===== config.mk =====
export PLATFORM = asap7
export DESIGN_NAME = serial_link_arbiter
export DESIGN_NICKNAME = d
export VERILOG_FILES = /design/src/rtl/serial_link_arbiter.sv
export SDC_FILE = /design/constraint.sdc
export NUM_CORES = 1
export LEC_CHECK = 0
export ABC_AREA = 1
export BUFFER_PORTS_ARGS = -buffer_cell BUFx3_ASAP7_75t_R
export CAP_MARGIN = 20
export CORE_MARGIN = 2
export CORE_UTILIZATION = 60
export CORNER = BC
export CTS_BUF_LIST = BUFx4_ASAP7_75t_R
export CTS_CLUSTER_SIZE = 12
export DETAILED_ROUTE_END_ITERATION = 6
export PLACE_DENSITY = 0.87
export SYNTH_ARGS = -nofsm -noshare
export SYNTH_HDL_FRONTEND = slang
export SYNTH_SLANG_ARGS = --single-unit

===== constraint.sdc =====
# times in ps, capacitances in fF
create_clock -name Clk -period 460 [get_ports Clk]
set_input_delay 92 -clock Clk [delete_from_list [all_inputs] [get_ports Clk]]
set_output_delay 92 -clock Clk [all_outputs]
set_load 5 [all_outputs]

===== src/rtl/serial_link_arbiter.sv =====
`timescale 1ns/1ps
// Round-robin arbiter that feeds one byte at a time to a single-line serial
// transmitter and blocks new grants until the 9-bit frame has left the line.
module serial_link_arbiter #(
  parameter int N   = 4,
  parameter int GAP = 0,
  parameter int IW  = $clog2(N)
) (
  input  logic           Clk,
  input  logic           Rst_n,
  input  logic [N-1:0]   Req,
  input  logic [8*N-1:0] Data,
  output logic [N-1:0]   Ack,
  output logic [N-1:0]   Done,
  output logic           Send,
  output logic [7:0]     TxData,
  output logic [IW-1:0]  GrantId,
  output logic           Busy
);

  localparam logic [2:0] S_RECOVER = 3'd0;
  localparam logic [2:0] S_IDLE    = 3'd1;
  localparam logic [2:0] S_LOAD    = 3'd2;
  localparam logic [2:0] S_FRAME   = 3'd3;
  localparam logic [2:0] S_GAPW    = 3'd4;

  localparam logic [3:0] RECOVER_LAST = 4'd8;
  localparam logic [3:0] FRAME_LAST   = 4'd7;
  localparam logic [3:0] GAP_LAST     = 4'(GAP - 1);

  logic [2:0]    r_state;
  logic [3:0]    r_cnt;
  logic [IW-1:0] r_ptr;
  logic          r_send;
  logic [7:0]    r_txData;
  logic [N-1:0]  r_ack;
  logic [N-1:0]  r_done;
  logic [IW-1:0] r_gid;

  logic [IW-1:0] w_gnt;
  logic [IW-1:0] w_idx;
  logic          w_any;
  logic [IW-1:0] w_nextPtr;

  // First requester at or after the pointer, searching upward with wrap.
  always_comb begin
    w_gnt = '0;
    w_idx = '0;
    w_any = 1'b0;
    for (int i = 0; i < N; i++) begin
      w_idx = IW'((int'(r_ptr) + i) % N);
      if (!w_any && Req[w_idx]) begin
        w_any = 1'b1;
        w_gnt = w_idx;
      end
    end
  end

  assign w_nextPtr = (w_gnt == IW'(N - 1)) ? '0 : w_gnt + 1'b1;

  always_ff @(posedge Clk or negedge Rst_n) begin
    if (!Rst_n) begin
      r_state  <= S_RECOVER;
      r_cnt    <= '0;
      r_ptr    <= '0;
      r_send   <= 1'b0;
      r_txData <= '0;
      r_ack    <= '0;
      r_done   <= '0;
      r_gid    <= '0;
    end else begin
      r_ack  <= '0;
      r_done <= '0;
      case (r_state)
        // The transmitter is not reset, so wait out any frame it may still hold.
        S_RECOVER: begin
          if (r_cnt == RECOVER_LAST) begin
            r_cnt   <= '0;
            r_state <= S_IDLE;
          end else begin
            r_cnt <= r_cnt + 1'b1;
          end
        end
        S_IDLE: begin
          if (w_any) begin
            r_gid        <= w_gnt;
            r_txData     <= Data[{w_gnt, 3'b000} +: 8];
            r_send       <= 1'b1;
            r_ack[w_gnt] <= 1'b1;
            r_ptr        <= w_nextPtr;
            r_state      <= S_LOAD;
          end
        end
        S_LOAD: begin
          r_send  <= 1'b0;
          r_cnt   <= '0;
          r_state <= S_FRAME;
        end
        S_FRAME: begin
          if (r_cnt == FRAME_LAST) begin
            r_done[r_gid] <= 1'b1;
            r_cnt         <= '0;
            r_state       <= (GAP > 0) ? S_GAPW : S_IDLE;
          end else begin
            r_cnt <= r_cnt + 1'b1;
          end
        end
        S_GAPW: begin
          if (r_cnt == GAP_LAST) begin
            r_cnt   <= '0;
            r_state <= S_IDLE;
          end else begin
            r_cnt <= r_cnt + 1'b1;
          end
        end
        default: begin
          r_state <= S_RECOVER;
          r_cnt   <= '0;
          r_send  <= 1'b0;
        end
      endcase
    end
  end

  assign Ack     = r_ack;
  assign Done    = r_done;
  assign Send    = r_send;
  assign TxData  = r_txData;
  assign GrantId = r_gid;
  assign Busy    = (r_state != S_IDLE);

endmodule


---- Yosys cells after proc, flatten, opt, wreduce, memory -nomap -nowiden ----
Index checks and enable logic that the tools add are counted.
word-level totals
  bits of input ports ..................... 38
  logic and storage cells ................. 85
  register bits ........................... 28
  output and inout bits ................... 20
operators by class
  bitwise logic cells ..................... 1
  shift-type cells ........................ 1
  reductions and logical operators ........ 13
  order comparisons ....................... 8
  add/sub/neg operators ................... 5
  muxes and demuxes ....................... 36
  equal/unequal tests ..................... 13
operator list
  kind                                                               count
  variable part select 32 x 6 -> 8 bit                               1
  2-to-1 mux 4 bit                                                   7
  < comparator 2 x 3 -> 1 bit, second input constant                 6
  one-hot mux 4 bit (4 select lines)                                 1
  one-hot mux 3 bit (5 select lines)                                 1
  2-to-1 mux 3 bit                                                   4
  2-to-1 mux 1 bit                                                   11
  2-to-1 mux 2 bit                                                   5
  binary-select mux 1 bit (select 2 bit)                             4
  == test 4 bit, second input constant                               2
  inequality test 2 bit, second input constant                       4
  == test 3 x 2 -> 1 bit, second input constant                      2
  logical AND 1 bit                                                  5
  adder 2 x 1 -> 2 bit, second input constant                        2
  adder 2 bit, second input constant                                 2
  adder 4 x 1 -> 4 bit, second input constant                        1
  demux 1 bit (select 2 bit)                                         2
  == test 4 x 3 -> 1 bit, second input constant                      1
  greater-or-equal comparator 2 x 1 -> 1 bit, second input constant  2
  AND reduction 2 bit                                                2
  AND reduction 4 bit                                                1
  == test 3 x 1 -> 1 bit, second input constant                      1
  == test 3 bit, second input constant                               1
  logical NOT 1 bit                                                  3
  other kinds (6)                                                    6

---- Logic depth before layout (Yosys ltp) ----
  depth after elaboration ................. 18
  mapped depth ............................ 13
  mapped depth without buffers ............ 12

---- Least setup slack after synthesis ----
No wires, ideal clock.
  path kind ............................... input to register
  start ................................... input Req[2]
  end ..................................... register r_txData[5] (netlist: TxData[5])
  data arrival time ....................... 256.1 ps
  stages .................................. 12
  data required time ...................... 444.6 ps
  buffers on the path ..................... 1
  setup slack ............................. 188.6 ps
  setup time .............................. 15.4 ps
  path through ............................ NAND2x1 > INVx1 > NOR2x1 > NAND2x2 > OAI21x1 > NAND2x1 > NAND2x2 > NAND2x2 > BUFx6f > NOR2x1 > OAI21x1 > NAND3x1
on the way
  longest elaborated chain between the ends .. 13
  elaborated cells on any way between the ends .. 24
  those cells by class .................... shift: 1; mux: 16; reduce/logical: 7
ends and longest elaborated chain
  element                                                                      RTL line  text
  from (decl)                                                                  11        input logic [N-1:0] Req,
  binary-select mux 1 bit (select 2 bit)                                       52        if (!w_any && Req[w_idx]) begin
  2-to-1 mux 1 bit (not written as such)                                       52
  2-to-1 mux 1 bit                                                             52
  logical NOT 1 bit                                                            52
  logical AND 1 bit                                                            52
  2-to-1 mux 1 bit                                                             52
  logical NOT 1 bit                                                            52
  logical AND 1 bit                                                            52
  2-to-1 mux 1 bit                                                             52
  logical NOT 1 bit                                                            52
  logical AND 1 bit                                                            52
  2-to-1 mux 2 bit or 2-to-1 mux 1 bit (tied branches)                         52
  variable part select 32 x 6 -> 8 bit or AND reduction 2 bit (tied branches)  --
  to (signal assigned)                                                         87        r_txData <= Data[{w_gnt, 3'b000} +: 8];
  to (decl)                                                                    35        logic [7:0] r_txData;
Parallel ways exist; a longest one is shown, timed or not. The select of a mux whose other input is x is not followed.
A chain may end at the register's enable or synchronous reset.

---- Worst setup path in the final report ----
  start ................................... register r_ptr[0]
  end ..................................... register r_txData[0] (netlist: TxData[0])
on the way
  longest elaborated chain between the ends .. 13
  elaborated cells on any way between the ends .. 27
  those cells by class .................... add/sub: 3; shift: 1; mux: 16; reduce/logical: 7
ends and longest elaborated chain
  element                                                                        RTL line  text
  from (decl)                                                                    33        logic [IW-1:0] r_ptr;
  from (signal assigned)                                                         90        r_ptr <= w_nextPtr;
  parallel branches: the longest is 13 deep, another holds adder 2 x 1 -> 2 bit  --
Parallel ways; which one is timed is not known. The select of a mux whose other input is x is not followed.

==> results.md <==
* Number of buffers created by CTS at 3
* Latest clock arrival within the worst-skew pair at 42 ps
* M4 wire len at 80 µm
* Number of global-route vias before repair at 2176
* Max-slew violation count at 0
* Number of distinct library cells after synthesis at 25
* Relative slew slack at 66.1%
* Register bit count reported by yosys at 27
* DRC violation total after the first TritonRoute iteration at 70
* Die Height at 11.2 µm
* Leakage dissipation at 19.0 nW
* Core Footprint at 50.0 µm²
* Top FF cell, synth: DFFASRHQNx1_ASAP7_75t_R
* Type of element capturing the critical path: flip-flop
* Final cell count without fillers at 394
* Cell types occupying the most area after synthesis: DFFASRHQNx1_ASAP7_75t_R 33%, NOR2x1_ASAP7_75t_R 11%, AOI21x1_ASAP7_75t_R 10%
* Total congestion overflow after global routing at 0
* Maximum buffer depth of the clock tree at 2
* Share of layout cells above drive strength 1 at 24.0%
* Amount of wire on M3 after detailed routing at 293 µm
* Worst min-delay path class: flip-flop to flip-flop
* Category of the critical setup timing path: flip-flop to flip-flop
* Number of gates given a new drive strength after cts at 0
* Aggregate routed wire length at 598 µm
* Top achievable clock speed at 2880 MHz
* CTS root buffer: BUFx4_ASAP7_75t_R
* Effective utilization at floorplan at 61.8%
* Mean routed wirelength per cell at 1.52 µm
* Total of warnings raised by yosys at 1
* CP Data Required Time at 490 ps
* Utilization after layout at 76.3%
* First-pass GRT wire length at 1000 µm
* Period utilization at 75.5%
* H-tree Lvls at 1
* FF-to-FF setup slack at 113 ps
* Synth Area per Inst at 0.119 µm²
* Pre-CTS worst setup slack at 120 ps
* Clock sink count at 27
* Input/output buffers at 57
* CTS tree: done
* Max-cap violation count at 0
* Result of the run: completed
* Min cycle time layout at 347 ps
* Clock edge transition at the registers on the reported setup and hold paths at 22 ps
* Maximum net fanout on the critical path at 19
* Placed cells at 390
* Total I/O pin count at 58
* Setup TNS at 0 ps
* Number of failing hold endpoints at the final stage at 0
* Total number of nets in the final design at 381
* Power density over the cells at 22000 nW/µm²
* End of the worst hold path: Send
* Area of the die at 125 µm²
* Residual DRC at 0
* Arrival time at the worst endpoint at 377 ps
* Biggest area consumer among synthesized cells: DFFASRHQNx1_ASAP7_75t_R
* VDD IR max at 5.94 mV
* Critical Path Source Type: flip-flop
* Wire length the detailed router placed on M2 at 200 µm
* Routability Congestion at 0.578
* Count of cells along the worst register-to-register path at 13
* Number of setup violations in the final report at 0
* Transition time at the pin with the least slew margin at 108 ps
* Hold Path Depth at 1
* Critical hold path startpoint: Send
* Fraction of the yosys area taken by sequential cells at 33.1%
* Post-detailed-route via-to-cell ratio at 5.75
* Worst hold margin at 39.3 ps
* Post-Synthesis Cell Area at 30.9 µm²
* Total of hold buffers inserted after clock tree synthesis at 0
* Unrepaired setup endpoints after global routing: no
* Cells after synthesis at 261
* Top cell type's share of synthesized area at 33.1%
* Area growth from synthesis to layout at 23.4%
* N_diodes at 0
* Worst Clk Skew at 3.15 ps
* Die width at 11.2 µm
* Detailed Routing Iterations Pass 1 at 4
* Commonest non-fill, non-tap cell in the layout: INVx1_ASAP7_75t_R
* Largest net degree at the start of global routing at 28
* Count of vias placed by the detailed router at 2265
* Most frequent cells in the layout: 65 x INVx1_ASAP7_75t_R, 58 x BUFx3_ASAP7_75t_R, 40 x NOR2x1_ASAP7_75t_R
* Global-route usage over all layers at 5.98%
* Placement Rows at 26
* Async S/R FF share, synth at 100%
* DP HPWL at 517 µm
* Destination of the worst register-to-register timing path: TxData[0]
* ANT nets after route at 0
* Count of buffers added by post-CTS timing repair for setup at 0
* Post-layout worst setup margin at 113 ps
* Startpoint of the lowest-slack register-to-register path: r_ptr[0]
[power by group]
group | switching, mW | total [mW] | internal (mW)
Combinational | 0.402 | 0.626 | 0.224
Sequential | 0.0338 | 0.167 | 0.133
Clock | 0.0282 | 0.0454 | 0.0172
[worst max path at each step]
stage	start	endpoint	slack [ps]	depth (start not counted)
final	r_ptr[0]	TxData[0]	113	13
after global routing	r_ptr[0]	TxData[3]	99	13
after CTS	r_ptr[0]	TxData[0]	118	13
after detailed placement	r_ptr[0]	TxData[0]	120	13
after global placement	Req[0]	TxData[3]	122	12
after floorplan	Req[2]	TxData[5]	189	12
[synthesized netlist by cell type, drive strengths merged, types with 3 or more instances]
library cell,count
XOR2,3
OAI21,22
AO32,3
NAND3,6
AND2,6
NAND2,33
INV,67
BUF,7
AND4,4
DFFASRHQN,27
AND3,5
NOR2,41
AO21,6
AOI21,27
[sequential cells by signal, indices dropped and copies added (netlist names)]
| name | count |
|---|---|
| Send | 1 |
| Done | 4 |
| r_ptr | 2 |
| r_state | 2 |
| GrantId | 2 |
| r_cnt | 4 |
| TxData | 8 |
| Ack | 4 |
[area by class of cell]
type	count	area, µm²
multi-input combinational	159	16.8
sequential	27	10.2
clock inverter	1	0.0875
fill	258	11.9
clock buffer	3	0.306
tap	52	1.52
inverter	67	2.97
timing repair buffer	58	5.07
tie	27	1.18
[critical path, cell delays in order, from the launching register on]
cell                     delay, ps
DFFASRHQNx1_ASAP7_75t_R         81
BUFx3_ASAP7_75t_R               33
NAND2x1_ASAP7_75t_R             14
INVx1_ASAP7_75t_R               14
NOR2x1_ASAP7_75t_R              13
NAND2x2_ASAP7_75t_R             12
OAI21x1_ASAP7_75t_R             13
NAND2x1_ASAP7_75t_R             14
NAND2x2_ASAP7_75t_R             29
NAND2x2_ASAP7_75t_R             51
INVx2_ASAP7_75t_R               18
NAND2x1_ASAP7_75t_R             14
AOI21x1_ASAP7_75t_R             10
AOI21x1_ASAP7_75t_R             11
[per-stage QoR]
step	power (mW)	instance area [µm²]
3_5_place_dp	0.798	37.8
6_report	0.839	38.2
3_3_place_gp	0.790	37.8
5_1_grt	0.873	38.2
4_1_cts	0.842	38.2
2_1_floorplan	0.726	32.1
[routing by layer]
metal / GRT usage, % / vias up / share of wire [%]
M5: 1.66 / 0 / 4.0
M1: - / 928 / -
M7: 0 / - / 0
M4: 2.65 / 30 / 13
M6: 0 / 0 / 0
M2: 12.1 / 1154 / 33
M3: 12.6 / 153 / 49
[cell families after synthesis]
| group | Yosys count | share of synthesized area (%) |
|---|---|---|
| AND/OR/NAND/NOR | 96 | 30.5 |
| buffers and inverters | 74 | 12.4 |
| AO/OA/AOI/OAI | 59 | 21.8 |
| flip-flops | 27 | 33.1 |
| XOR/XNOR | 4 | 2.07 |
| other | 1 | 0.141 |
Note: power is estimated with default switching activity, not from simulation.
